--- config.mk ---
export PLATFORM = ihp-sg13g2
export DESIGN_NAME = instr_fetch_unit
export DESIGN_NICKNAME = d
export VERILOG_FILES = /design/src/rtl/instr_fetch_unit.sv
export SDC_FILE = /design/constraint.sdc
export NUM_CORES = 1
export LEC_CHECK = 0
export BUFFER_PORTS_ARGS = -buffer_cell sg13g2_buf_2
export CAP_MARGIN = 20
export CORE_UTILIZATION = 55
export CTS_BUF_LIST = sg13g2_buf_8
export DETAILED_ROUTE_END_ITERATION = 10
export PLACE_DENSITY = 0.78
export SLEW_MARGIN = 0
export SYNTH_ARGS = -nofsm -noshare
export SYNTH_HDL_FRONTEND = slang
export SYNTH_SLANG_ARGS = --single-unit
--- constraint.sdc ---
create_clock -name clk -period 1.3 [get_ports clk]
set_input_delay 0.065 -clock clk [delete_from_list [all_inputs] [get_ports clk]]
set_output_delay 0.065 -clock clk [all_outputs]
set_load 0.05 [all_outputs]
--- src/rtl/instr_fetch_unit.sv ---
// rtl/instr_fetch_unit.sv - in-order instruction fetch stage with redirect, stale-response drop and decode pre-slicing
//
// Ports:
//   clk, rst_n                     clock (rising edge), synchronous active-low reset
//   imem_req_valid/ready/addr      fetch request channel, address = current PC
//   imem_rsp_valid/data            in-order instruction responses, one per accepted request
//   redirect_valid/target          taken branch/jump from execute
//   if_valid/ready                 handshake to decode
//   if_instr, if_pc, if_pc_plus4   head instruction and its PC
//   if_op, if_funct3, if_funct7    pre-sliced fields of if_instr

module instr_fetch_unit #(
    parameter int                    DATA_WIDTH = 32,
    parameter logic [DATA_WIDTH-1:0] RESET_PC   = '0,
    parameter int                    FIFO_DEPTH = 2
) (
    input  logic                  clk,
    input  logic                  rst_n,
    output logic                  imem_req_valid,
    input  logic                  imem_req_ready,
    output logic [DATA_WIDTH-1:0] imem_req_addr,
    input  logic                  imem_rsp_valid,
    input  logic [DATA_WIDTH-1:0] imem_rsp_data,
    input  logic                  redirect_valid,
    input  logic [DATA_WIDTH-1:0] redirect_target,
    output logic                  if_valid,
    input  logic                  if_ready,
    output logic [DATA_WIDTH-1:0] if_instr,
    output logic [DATA_WIDTH-1:0] if_pc,
    output logic [DATA_WIDTH-1:0] if_pc_plus4,
    output logic [6:0]            if_op,
    output logic [2:0]            if_funct3,
    output logic [6:0]            if_funct7
);

    localparam int AW = (FIFO_DEPTH > 1) ? $clog2(FIFO_DEPTH) : 1;
    localparam int CW = $clog2(FIFO_DEPTH + 1);
    localparam logic [CW:0] L_DEPTH = (CW+1)'(FIFO_DEPTH);

    logic [DATA_WIDTH-1:0] r_pc;
    logic [CW-1:0]         r_outstanding;
    logic [CW-1:0]         r_drop_cnt;
    logic [CW-1:0]         r_count;
    logic [AW-1:0]         r_wptr;
    logic [AW-1:0]         r_rptr;
    logic [AW-1:0]         r_req_wptr;
    logic [AW-1:0]         r_req_rptr;

    logic [DATA_WIDTH-1:0] r_instr_mem  [FIFO_DEPTH];
    logic [DATA_WIDTH-1:0] r_ipc_mem    [FIFO_DEPTH];
    logic [DATA_WIDTH-1:0] r_req_pc_mem [FIFO_DEPTH];

    logic                  w_room;
    logic                  w_issue;
    logic                  w_drop;
    logic                  w_push;
    logic                  w_pop;
    logic [DATA_WIDTH-1:0] w_rsp_pc;
    logic                  w_unused_tgt_lsb;

    // Outstanding plus buffered never exceeds the FIFO depth, so every
    // response has a guaranteed slot and no response-side backpressure exists.
    assign w_room  = ({1'b0, r_outstanding} + {1'b0, r_count}) < L_DEPTH;
    assign imem_req_valid = rst_n & ~redirect_valid & w_room;
    assign imem_req_addr  = r_pc;
    assign w_issue = imem_req_valid & imem_req_ready;

    // A response in a redirect cycle is stale by definition; it is not pushed
    // and is accounted for through the drop counter reload below.
    assign w_drop  = imem_rsp_valid & (r_drop_cnt != '0);
    assign w_push  = imem_rsp_valid & ~redirect_valid & (r_drop_cnt == '0);

    assign if_valid = rst_n & (r_count != '0) & ~redirect_valid;
    assign w_pop    = if_valid & if_ready;

    // Side FIFO of issued PCs: popped by every response, kept or dropped,
    // so its head always pairs with the response on the bus.
    assign w_rsp_pc = r_req_pc_mem[r_req_rptr];

    assign if_instr    = r_instr_mem[r_rptr];
    assign if_pc       = r_ipc_mem[r_rptr];
    assign if_pc_plus4 = if_pc + DATA_WIDTH'(4);
    assign if_op       = if_instr[6:0];
    assign if_funct3   = if_instr[14:12];
    assign if_funct7   = if_instr[31:25];

    assign w_unused_tgt_lsb = ^redirect_target[1:0];

    always_ff @(posedge clk) begin
        if (w_issue) begin
            r_req_pc_mem[r_req_wptr] <= r_pc;
        end
        if (w_push) begin
            r_instr_mem[r_wptr] <= imem_rsp_data;
            r_ipc_mem[r_wptr]   <= w_rsp_pc;
        end
    end

    always_ff @(posedge clk) begin
        if (!rst_n) begin
            r_pc          <= RESET_PC;
            r_outstanding <= '0;
            r_drop_cnt    <= '0;
            r_count       <= '0;
            r_wptr        <= '0;
            r_rptr        <= '0;
            r_req_wptr    <= '0;
            r_req_rptr    <= '0;
        end else begin
            if (w_issue) begin
                r_req_wptr <= r_req_wptr + AW'(1);
            end
            if (imem_rsp_valid) begin
                r_req_rptr <= r_req_rptr + AW'(1);
            end
            r_outstanding <= r_outstanding + CW'(w_issue) - CW'(imem_rsp_valid);

            if (redirect_valid) begin
                r_pc    <= {redirect_target[DATA_WIDTH-1:2], 2'b00};
                r_count <= '0;
                r_wptr  <= '0;
                r_rptr  <= '0;
                // Every request still in flight after this edge is stale.
                // drop_cnt is always a subset of outstanding, so reloading from
                // outstanding (rather than adding) keeps back-to-back redirects
                // from counting the same request twice.
                r_drop_cnt <= r_outstanding - CW'(imem_rsp_valid);
            end else begin
                if (w_issue) begin
                    r_pc <= r_pc + DATA_WIDTH'(4);
                end
                if (w_drop) begin
                    r_drop_cnt <= r_drop_cnt - CW'(1);
                end
                if (w_push) begin
                    r_wptr <= r_wptr + AW'(1);
                end
                if (w_pop) begin
                    r_rptr <= r_rptr + AW'(1);
                end
                r_count <= r_count + CW'(w_push) - CW'(w_pop);
            end
        end
    end

endmodule

* Word-level counts from Yosys, hierarchy flattened
Memory sizes are Yosys's and may differ from the RTL's. A register that Yosys moved wholly into a read port is not among the register bits.
Cells that the tools add are included.
** Storage, ports and cells
- Memories :: 3
- Bits in writable memories :: 192
- Flip-flop bits (word level) :: 42
- Word-level logic and storage cells :: 57
- Output and inout port bits :: 147
- Input bits :: 70
- Bits in latches :: 0
- Bits in read-only memories :: 0
** Memory list
- r_instr_mem :: words 2, bits a word 32, read ports 1, clocked after memory_dff 1, write ports 1, line 49 : logic [DATA_WIDTH-1:0] r_instr_mem [FIFO_DEPTH];
- r_ipc_mem :: words 2, bits a word 32, read ports 1, clocked after memory_dff 1, write ports 1, line 50 : logic [DATA_WIDTH-1:0] r_ipc_mem [FIFO_DEPTH];
- r_req_pc_mem :: words 2, bits a word 32, read ports 1, clocked after memory_dff 1, write ports 1, line 51 : logic [DATA_WIDTH-1:0] r_req_pc_mem [FIFO_DEPTH];
** Cells by class
- Muxes and demuxes :: 14
- Reductions and logical operators :: 6
- Divide/modulo/power cells :: 0
- Multiply operators :: 0
- Shift-type cells :: 0
- Eq/ne operators :: 0
- Order comparisons :: 1
- Add/subtract/negate cells :: 13
- Bitwise logic cells :: 11
** Operator list (count)
- $add A32 B3 Y32 const B :: 2
- $mux W32 :: 2
- $mux W1 :: 10
- $and A1 B1 Y1 :: 9
- $reduce_bool A2 Y1 :: 4
- $sub A2 B1 Y2 :: 3
- $add A1 B1 Y1 const B :: 4
- $add A2 B1 Y2 :: 2
- $mux W2 :: 2
- $add A2 B2 Y3 :: 1
- $lt A3 B2 Y1 const B :: 1
- $logic_not A2 Y1 :: 1
- $not A1 Y1 :: 2
- $reduce_or A2 Y1 :: 1
- $sub A2 B1 Y2 const B :: 1

* Longest topological paths before layout
Gate-level depths: netlist (run 1).
- Depth in word-level cells :: 6
- Gate-level depth with buffers :: 10
- Gate-level depth less buffers :: 6

* Worst setup path before layout (run 1)
OpenSTA, ideal clock, no wires.
- Path type :: reg2out
- Start :: register (tool-made name)
- End :: output port if_pc_plus4[18]
- Buffers on the path :: 4
- Data arrival time :: 1623 ps
- Cell stages (with the launch flop) :: 10
- Data required time :: 1235 ps
- Slack :: -388 ps
- Path through :: dfrbpq_1 > buf_16 > mux2_2 > and2_1 > buf_2 > nand4_1 > buf_4 > buf_2 > o21ai_1 > nand4_1
** RTL lines
- to (decl) :: line 30 : output logic [DATA_WIDTH-1:0] if_pc_plus4,

==> out/qor.log, run 1 <==
[sta] Rel. slew slack 0.886
[place] Port-buffer cells 208
[synth] commonest register cell after synthesis sg13g2_dfrbpq_1
[power] maximum ir drop on the vdd rail 18.0 mV
[synth] cell accounting for the most synthesized area sg13g2_dfrbpq_1
[clocking] worst-skew pair later-pin latency 0.28 ns
[layout] area taken by multi-input logic gates 0.00864 mm^2
[die] Row Count 51
[global_route] Congestion Overflow GR 0
[drt] DR vias/cell 5.53
[global_route] global-route wire length before repair 70.0 mm
[sta] number of failing hold endpoints at the final stage 0
[layout] fraction of layout cells with a size suffix above 1 0.236
[drt] total via count in the routed design 9703
[sta] period utilisation layout 1.41
[sta] pins over their fanout limit 0
[global_route] via count of the first global-routing pass 9968
[worst_setup_path] worst endpoint data arrival time 1.77 ns
[worst_hold_path] number of stages on the worst hold path 2
[synth] sequential-to-total area share from yosys stat 0.534
[synth] dominant cells by area after synthesis sg13g2_dfrbpq_1, sg13g2_mux2_1, sg13g2_a21oi_1, sg13g2_o21ai_1, sg13g2_nand2_1
[sta] slew at the pin closest to its max-slew limit 0.286 ns
[power] Lkg Pwr 797 nW
[layout] most common library cell in the layout ignoring fill and taps sg13g2_tiehi
[sta] minimum clock period 1.84 ns
[drt] detail-routed net length per standard cell 26.6 um
[synth] Syn Inst Count 1095
[sta] f_max 544 MHz
[sta] Final Max Tran Viols 0
[worst_setup_path] slack of the worst reg-to-reg path 0.05 ns
[worst_hold_path] beginning of the worst hold path imem_rsp_valid
[die] Die W 229 um
[sta] final-report setup violation count 31
[synth] number of flip-flops and latches in the synthesized netlist 226
[synth] Distinct cells, synth 38
[drt] drt first-iter violations 644
[layout] antenna fix cells 0
[die] Core Footprint 0.0374 mm^2
[place] Placer Congestion 0.542
[drt] Total Routed Length 46.8 mm
[layout] number of nets at the end of the flow 1823
[sta] RSZ-0062 raised after global routing true
[worst_setup_path] startpoint kind of the worst setup timing path register
[worst_setup_path] required time of the critical path 1.24 ns
[sta] hold_ws 0.0325 ns
[clocking] CTS buffer count 38
[outcome] violated checks negative setup slack
[global_route] Total GRT Usage 0.114
[drt] DR DRC count 0
[outcome] outcome complete, but fails checks
[layout] commonest cells after routing, fill and taps aside sg13g2_tiehi, sg13g2_dfrbpq_1, sg13g2_buf_2, sg13g2_buf_1, sg13g2_mux2_1
[layout] footprint of the flip-flops and latches 0.0111 mm^2
[clocking] CTS root buf sg13g2_buf_8
[die] initial standard-cell utilization of the core 0.555
[clocking] TritonCTS clock tree done
[worst_setup_path] crit path kind register to primary output
[die] # Taps 0
[die] Die Y-Extent 229 um
[synth] Yosys top cell area share 0.534
[worst_setup_path] Worst Reg-to-Reg Cells 7
[clocking] H-Tree Level Count 3
[worst_hold_path] Hold/Removal Path Class input pin to register
[place] worst setup slack before clock tree synthesis -0.231 ns
[synth] mean instance size in the synthesized netlist 18.9 um^2
[worst_setup_path] Worst Path Max Fanout 8
[worst_setup_path] Crit. End Element primary output
[clocking] Clk pin slew, worst setup/hold paths 0.03 ns
[worst_setup_path] startpoint of the most critical register-to-register path imem_req_addr[13]$_SDFFE_PN0P_
[die] die area 0.0525 mm^2
[die] I/O pins 217
[global_route] maximum number of pins on one net before global-route repair 9
[clocking] clock sink count 226
[global_route] antenna violations before repair 0
[drt] Routed Antenna Nets 0
[job] max capacitance violation total 0
[clocking] deepest clock path buffer count 3
[synth] Syn Std Cell Area 0.0207 mm^2
[power] power density over the cells 750 mW/mm^2
[synth] count of yosys warnings during synthesis 1
[sta] minimum setup slack in the final design -0.537 ns
[drt] drt pass-1 iters 5
[layout] Filler Cell Count 1517
[place] Final HPWL DP 33.8 mm
[layout] Layout area overhead 36.6%
[sta] worst clock skew 0.00838 ns
-- final timing paths --
check,to
max,if_pc_plus4[27]
min,r_drop_cnt[1]$_SDFFE_PN0P_
max reg2reg,imem_req_addr[21]$_SDFFE_PN0P_
min reg2reg,r_req_pc_mem[1][8]$_DFFE_PP_
-- registers in the layout, summed over array words and instances (netlist names), named ones only --
register / cells
r_req_wptr: 1
r_req_rptr: 1
r_count: 2
imem_req_addr: 30
r_rptr: 1
r_outstanding: 2
r_req_pc_mem: 60
r_instr_mem: 64
r_wptr: 1
r_ipc_mem: 60
r_drop_cnt: 2
-- layer usage --
layer / global-route usage / wire length [um]
Metal2: 0.288 / 25200
Metal3: 0.175 / 20000
Metal4: 0.00299 / 1520
Metal5: 0 / 10
-- cell usage after synthesis (all sizes together) (4+ instances only) --
cell type  count
nand2         77
a221oi         4
and4           7
nor4           8
nor2b         41
buf          115
and2          24
nor3           9
o21ai         67
nand4         33
a21oi        107
dfrbpq       226
mux2         181
xor2          17
nand2b        10
a22oi          9
and3           9
or3            4
xnor2         17
inv           24
nand3         27
or2            4
nor2          65
-- final cells by class --
type	count	share of cell area
sequential	226	0.392
multi-input combinational	728	0.305
timing repair buffer	503	0.204
clock inverter	2	0.000576
inverter	24	0.00506
clock buffer	41	0.0341
tie	232	0.0594
-- critical path, stage by stage (launching register included) --
cell             delay, ns
sg13g2_dfrbpq_2       0.21
sg13g2_buf_8          0.09
sg13g2_buf_8          0.08
sg13g2_nand2b_1       0.08
sg13g2_o21ai_1        0.13
sg13g2_buf_1          0.12
sg13g2_nand4_1        0.14
sg13g2_buf_4          0.13
sg13g2_nor4_2         0.20
sg13g2_xor2_1         0.18
sg13g2_buf_8          0.12
-- logic make-up (layout without fill, tap and decap cells) --
family                    Yosys count  in the layout  share of synthesized area
and+or+nand+nor                   324            324                      0.140
DFF                               226            226                      0.534
AOI/OAI and AO/OA                 189            189                     0.0848
muxes                             181            181                      0.159
buffers and inverters             139            570                     0.0579
xor gates and xnor gates           34             34                     0.0238
other                               2            232                   0.000700
-- power breakdown --
part,internal (mW),switching [mW]
Combinational,2.39,3.24
Sequential,11.0,0.480
Clock,2.33,1.79
Total,15.7,5.51
-- per-stage QoR --
step	power [mW]	std cells	cell area (um^2)	TNS (ns)	utilization
4_1_cts	20.9	1744	27800	-11.98	0.743
3_3_place_gp	16.2	1643	25300	-2.55	0.676
2_1_floorplan	14.8	1325	22700	-3.53	-
3_5_place_dp	16.3	1643	25300	-4.94	0.676
5_1_grt	21.9	1756	28300	-16.00	0.758
6_report	21.3	1756	28300	-9.59	0.758
-- what timing repair did --
action	4_1_cts	5_1_grt
gates resized for setup	112	86
hold buffers	49	1
endpoints found under the setup margin	115	156
endpoints found under the hold margin	80	1
pin swaps	14	28
setup buffers	10	15
Note: power is estimated with default switching activity, not from simulation.
==> run 2, diff against run 1 <==
Settings changed: CAP_MARGIN 20 to not set.
Clock period 1.3 ns to 2.3 ns, I/O delays scaled along.
==> run 2 against run 1 <==
Against the previous run:
- die area unchanged
- largest power group unchanged
- highest routed layer unchanged
- sequential cell count unchanged
- utilization decreased by 8.5 points
- critical endpoint is now if_pc_plus4[18]
- wire length decreased by 15%
- global-route usage decreased by 1.6 points
- the flow now finishes without violations
- worst setup slack improved by 0.70 ns
- clock skew increased by 0.0010 ns
- count of clock-buffer cells in the layout unchanged
==> out/qor.log, run 2 (synthesis results as in run 1) <==
[global_route] Congestion Overflow GR 0 [unchanged]
[job] max capacitance violation total 0 [unchanged]
[layout] number of flip-flops in the largest register 64 [unchanged]
[outcome] outcome finished, final reports clean
[die] # Taps 0 [unchanged]
[die] Core Footprint 0.0374 mm^2 [unchanged]
[drt] Routed Antenna Nets 0 [unchanged]
[drt] total via count in the routed design 8589 [-11%]
[global_route] fraction of Metal3 tracks used by global routing 0.163 [-0.0114]
[layout] number of nets at the end of the flow 1633 [-10%]
[layout] most common library cell in the layout ignoring fill and taps sg13g2_tiehi
[die] Die W 229 um [unchanged]
[layout] commonest cells after routing, fill and taps aside sg13g2_tiehi, sg13g2_dfrbpq_1, sg13g2_buf_2, sg13g2_mux2_1, sg13g2_a21oi_1
[clocking] deepest clock path buffer count 3 [unchanged]
[layout] fraction of layout cells with a size suffix above 1 0.183 [-0.0524]
[sta] Rel. slew slack 0.802 [-0.0836]
[global_route] most heavily used metal layer in global routing Metal2
[power] Lkg Pwr 909 nW [+14%]
[worst_setup_path] critical path's slowest cell sg13g2_dfrbpq_2
[sta] Final Max Tran Viols 0 [unchanged]
[sta] final-report setup violation count 0 [-100%]
[sta] pins over their fanout limit 0 [unchanged]
[sta] sum of negative setup slack 0 ns [+9.59 ns]
[sta] minimum setup slack in the final design 0.164 ns [+0.701 ns]
[worst_setup_path] CP delay by family, top buffers and inverters
[worst_setup_path] required time of the critical path 2.18 ns [+0.94 ns]
[place] dpl cell area 0.0241 mm^2 [-4.7%]
[global_route] Total GRT Usage 0.0981 [-0.0156]
[global_route] antenna violations before repair 0 [unchanged]
[place] Final HPWL DP 31.5 mm [-6.9%]
[sta] slew at the pin closest to its max-slew limit 0.496 ns [+0.210 ns]
[clocking] worst-skew pair later-pin latency 0.28 ns [about the same]
[layout] register containing the most flip-flops in the final layout r_instr_mem
[power] final total power 11.3 mW [-47%]
[global_route] maximum number of pins on one net before global-route repair 9 [unchanged]
[clocking] CTS buffer count 38 [unchanged]
[sta] worst clock skew 0.00941 ns [+0.00102 ns]
[sta] f_max 468 MHz
[worst_hold_path] Hold/Removal Path Class input pin to register
[drt] DR DRC count 0 [unchanged]
[layout] antenna fix cells 0 [unchanged]
[layout] footprint of the flip-flops and latches 0.0111 mm^2 [-0.34%]
[die] die area 0.0525 mm^2 [unchanged]
[worst_setup_path] startpoint kind of the worst setup timing path register
[worst_setup_path] Worst Path Max Fanout 8 [unchanged]
[clocking] H-Tree Level Count 3 [unchanged]
[layout] finished layout cell area 0.0252 mm^2 [-11%]
[place] worst setup slack before clock tree synthesis 0.365 ns [+0.597 ns]
[sta] minimum clock period 2.14 ns
[layout] Filler Cell Count 1809 [+19%]
[worst_setup_path] delay of the slowest cell on the worst path 0.24 ns [+0.03 ns]
[place] Port-buffer cells 208 [unchanged]
[drt] wire length on Metal2 20.4 mm [-19%]
[layout] Layout area overhead 21.3%
[sta] hold_ws 0.0207 ns [-0.0117 ns]
[worst_setup_path] worst endpoint data arrival time 2.02 ns [+0.25 ns]
[power] power density over the cells 450 mW/mm^2 [-40%]
[global_route] Metal2 layer usage reported by global route 0.235 [-0.0530]
[clocking] clock sink count 226 [unchanged]
[place] Placer Congestion 0.536 [-1.2%]
[sta] period utilisation layout 0.929
[drt] drt pass-1 iters 5 [unchanged]
[worst_setup_path] cell chain of the critical path buf_2, buf_1, nand4_1, o21ai_1, nand4_1, buf_2, buf_2, buf_1, o21ai_1, nand4_1, buf_4
[drt] Metal3 Wirelength 18.4 mm [-8.2%]
[global_route] via count of the first global-routing pass 9120 [-8.5%]
[die] Die Y-Extent 229 um [unchanged]
[die] initial standard-cell utilization of the core 0.555 [unchanged]
[drt] Metal4 wire len 736 um [-52%]
[worst_setup_path] Crit. End Element primary output
[layout] largest registers r_instr_mem x64, r_ipc_mem x60, r_req_pc_mem x60
[global_route] Metal4 routing resource usage after global routing 0.000166 [-0.00282]
[clocking] TritonCTS clock tree done
[power] maximum ir drop on the vdd rail 6.00 mV [-67%]
[worst_setup_path] crit path kind register to primary output
[clocking] CTS root buf sg13g2_buf_8
[drt] drt first-iter violations 431 [-33%]
[die] Row Count 51 [unchanged]
[sta] number of failing hold endpoints at the final stage 0 [unchanged]
[drt] detail-routed net length per standard cell 25.2 um [-5.2%]
[layout] area taken by multi-input logic gates 0.00847 mm^2 [-2.0%]
[drt] Total Routed Length 39.5 mm [-15%]
[clocking] Clk pin slew, worst setup/hold paths 0.03 ns [about the same]
[drt] DR vias/cell 5.49 [-0.68%]
[die] I/O pins 217 [unchanged]
[worst_setup_path] Buf+Inv Stages, Crit Path 6 [+1]
[global_route] global-route wire length before repair 61.0 mm [-13%]
==> run 2: tightest hold or removal path, delay by kind of cell <==
kind,cells,cell delay [ns]
compound gates,1,0.05
buf+inv,1,0.06
simple gates,1,0.04
==> run 2: final cells by class <==
class                           instances  area share
Multi-Input combinational cell        728       0.337
Timing Repair Buffer                  313       0.112
Sequential cell                       226       0.440
Clock inverter                          1    0.000721
Inverter                               24     0.00526
Clock buffer                           41      0.0384
Tie cell                              232      0.0669
==> run 2: where the power goes <==
part           switching, mW  internal (mW)
Clock                  0.981           1.32
Combinational           1.61          0.889
Sequential             0.298           6.23
Total                   2.89           8.44
==> run 2: final timing paths <==
path                               endpoint  cells after the start                     startpoint  slack [ns]
max reg2reg  imem_req_addr[26]$_SDFFE_PN0P_                      6  imem_req_addr[3]$_SDFFE_PN0P_        0.59
min          imem_req_addr[22]$_SDFFE_PN0P_                      3            redirect_target[22]        0.02
min reg2reg       r_ipc_mem[1][7]$_DFFE_PP_                      2      r_ipc_mem[1][7]$_DFFE_PP_        0.28
max                         if_pc_plus4[18]                     11                       register        0.16
==> run 2: routing by layer <==
layer | vias to the layer above | share of wire
Metal3 | 151 | 0.47
Metal4 | 2 | 0.019
Metal1 | 4669 | -
Metal5 | - | 0.000051
Metal2 | 3767 | 0.52
==> run 2: per-stage QoR <==
step                utilization  instances
CTS                       0.672       1564
global placement          0.644       1518
detailed placement        0.644       1518
finish                    0.673       1565
floorplan                     -       1325
global route              0.673       1565
==> run 2: timing repair <==
action | 4_1_cts | 5_1_grt
hold endpoints to repair | 4 | 0
hold buffers | 4 | 0
setup endpoints to repair | 0 | 9
setup buffers | 0 | 1
resized for setup | 0 | 3
==> run 3, diff against run 2 <==
==> constraint.sdc (replaced) <==
create_clock -name clk -period 2.3 [get_ports clk]
set_input_delay 0.46 -clock clk [delete_from_list [all_inputs] [get_ports clk]]
set_output_delay 0.46 -clock clk [all_outputs]
set_load 0.05 [all_outputs]
==> run 3 against run 2 <==
Against the previous run:
- utilization up 0.72 points
- sequential share of layout area down 0.46 points
- sequential cell count unchanged
- worst setup slack worse by 0.14 ns
- clock skew up 0.0045 ns
- first-iteration DRC count down 7.0%
- largest power group unchanged
- global-route usage about the same
- register-to-register slack worse by 0.02 ns
- sequential power about the same
- critical path depth unchanged
- wire length up 1.7%
- highest routed layer unchanged
- combinational power up 2%
==> out/qor.log, run 3 (synthesis results as in run 1) <==
[sta] RSZ-0062 raised after global routing true
[drt] drt first-iter violations 401 [-7.0%]
[place] Placer Congestion 0.535 [about the same]
[worst_setup_path] Buf+Inv Stages, Crit Path 7 [+1]
[drt] DR vias/cell 5.52 [+0.59%]
[layout] number of flip-flops in the largest register 64 [unchanged]
[layout] final cell utilization of the core 0.680 [+0.00718]
[drt] detail-routed net length per standard cell 25.4 um [+0.44%]
[layout] footprint of the flip-flops and latches 0.0111 mm^2 [unchanged]
[layout] area taken by multi-input logic gates 0.00851 mm^2 [+0.41%]
[layout] antenna fix cells 0 [unchanged]
[global_route] maximum number of pins on one net before global-route repair 9 [unchanged]
[sta] sum of negative setup slack 0 ns [unchanged]
[sta] minimum clock period 2.28 ns [+0.142 ns]
[drt] drt pass-1 iters 4 [-1]
[power] power density over the cells 448 mW/mm^2 [-0.41%]
[global_route] Congestion Overflow GR 0 [unchanged]
[die] # Taps 0 [unchanged]
[layout] Layout area overhead 22.6%
[place] Final HPWL DP 31.5 mm [+0.30%]
[layout] fraction of layout cells with a size suffix above 1 0.186 [+0.00273]
[die] I/O pins 217 [unchanged]
[die] die area 0.0525 mm^2 [unchanged]
[drt] Routed Antenna Nets 0 [unchanged]
[layout] number of nets at the end of the flow 1653 [+1.2%]
[job] max capacitance violation total 0 [unchanged]
[place] Port-buffer cells 208 [unchanged]
[global_route] antenna violations before repair 0 [unchanged]
[outcome] outcome finished, final reports clean
[sta] f_max 439 MHz [-6.2%]
[sta] Final Max Tran Viols 0 [unchanged]
[die] Core Footprint 0.0374 mm^2 [unchanged]
[worst_setup_path] cell chain of the critical path buf_8, buf_8, buf_2, mux2_2, buf_2, nand4_1, buf_4, nor4_2, buf_2, xor2_1, buf_8
[clocking] worst-skew pair later-pin latency 0.28 ns [about the same]
[global_route] global-route wire length before repair 61.0 mm [about the same]
[drt] Total Routed Length 40.2 mm [+1.7%]
[worst_setup_path] critical path's slowest cell sg13g2_dfrbpq_2
[clocking] H-Tree Level Count 3 [unchanged]
[clocking] TritonCTS clock tree done
[worst_setup_path] Worst Path Max Fanout 8 [unchanged]
[worst_setup_path] worst endpoint data arrival time 1.82 ns [-0.20 ns]
[sta] period utilisation layout 0.990 [+0.0616]
[drt] DR DRC count 0 [unchanged]
[sta] worst clock skew 0.0139 ns [+0.00452 ns]
[layout] register containing the most flip-flops in the final layout r_instr_mem
[die] initial standard-cell utilization of the core 0.555 [unchanged]
[sta] final-report setup violation count 0 [unchanged]
[die] Die W 229 um [unchanged]
[power] maximum ir drop on the vdd rail 6.25 mV [+4.0%]
[worst_hold_path] Hold/Removal Path Class register to register
[worst_setup_path] required time of the critical path 1.84 ns [-0.34 ns]
[worst_setup_path] crit path kind register to primary output
[clocking] CTS root buf sg13g2_buf_8
[layout] Filler Cell Count 1777 [-1.8%]
[layout] most common library cell in the layout ignoring fill and taps sg13g2_tiehi
[clocking] Clk pin slew, worst setup/hold paths 0.03 ns [about the same]
[drt] total via count in the routed design 8750 [+1.9%]
[worst_setup_path] Crit. End Element primary output
[worst_setup_path] CP delay by family, top buffers and inverters
[die] Row Count 51 [unchanged]
[clocking] clock sink count 226 [unchanged]
[layout] largest registers r_instr_mem x64, r_ipc_mem x60, r_req_pc_mem x60
[global_route] Total GRT Usage 0.0984 [+0.000258]
[worst_setup_path] delay of the slowest cell on the worst path 0.23 ns [about the same]
[sta] slew at the pin closest to its max-slew limit 0.457 ns [-0.0387 ns]
[sta] number of failing hold endpoints at the final stage 0 [unchanged]
[worst_setup_path] startpoint kind of the worst setup timing path register
[sta] pins over their fanout limit 0 [unchanged]
[clocking] hold buffer count at CTS 0 [-4]
[clocking] deepest clock path buffer count 3 [unchanged]
[die] Die Y-Extent 229 um [unchanged]
[layout] commonest cells after routing, fill and taps aside sg13g2_tiehi, sg13g2_dfrbpq_1, sg13g2_buf_2, sg13g2_mux2_1, sg13g2_a21oi_1
[power] Lkg Pwr 903 nW [-0.66%]
[global_route] via count of the first global-routing pass 9136 [+0.18%]
[sta] Rel. slew slack 0.818 [+0.0154]
[clocking] CTS buffer count 38 [unchanged]
==> run 3: tightest hold or removal path: stages, from the launching register on <==
cell and delay [ns]:
sg13g2_dfrbpq_1 0.18, sg13g2_nand2_1 0.04, sg13g2_o21ai_1 0.04
==> run 3: path summary, 6_finish.rpt <==
check / start / endpoint / slack (ns) / depth (start not counted)
worst max-delay path: register / if_pc_plus4[31] / 0.02 / 11
worst min-delay path: r_req_pc_mem[1][29]$_DFFE_PP_ / r_req_pc_mem[1][29]$_DFFE_PP_ / 0.28 / 2
worst max register to register: imem_req_addr[3]$_SDFFE_PN0P_ / imem_req_addr[22]$_SDFFE_PN0P_ / 0.57 / 6
worst min register to register: r_req_pc_mem[1][29]$_DFFE_PP_ / r_req_pc_mem[1][29]$_DFFE_PP_ / 0.28 / 2
==> run 3: metrics by stage <==
step / std cells / hold slack (ns) / setup slack (ns) / instance area [um^2] / total power [mW]
floorplan: 1325 / 0.261 / 0.217 / 22400 / 8.34
global placement: 1524 / 0.271 / 0.149 / 24100 / 8.99
detailed placement: 1524 / 0.277 / 0.109 / 24100 / 9.06
CTS: 1567 / 0.286 / -0.0263 / 25100 / 11.4
global route: 1585 / 0.298 / -0.0977 / 25400 / 11.8
finish: 1585 / 0.284 / 0.0227 / 25400 / 11.4
==> run 3: what timing repair did <==
item,4_1_cts,5_1_grt
pin swaps,1,12
setup buffers,1,19
setup endpoints to repair,17,18
resized for setup,5,34
==> run 3: area by class of cell <==
class                   count  area share
inverters                  24     0.00521
repair buffers            333       0.120
tie cells                 232      0.0662
clock buffers              41      0.0380
multi-input cells         728       0.334
clock inverters             1    0.000713
flip-flops and latches    226       0.435
==> run 3: where the power goes <==
| part | switching, mW | internal (mW) | total [mW] |
|---|---|---|---|
| clock network | 0.992 | 1.32 | 2.31 |
| registers | 0.305 | 6.23 | 6.53 |
| logic | 1.63 | 0.923 | 2.55 |
| total | 2.93 | 8.47 | 11.4 |
==> run 3: metal layers <==
layer	vias up	routed length (um)	track usage
Metal5	-	9	0
Metal4	3	540	0
Metal3	107	19000	0.170
Metal2	3930	20700	0.229
Metal1	4710	-	-
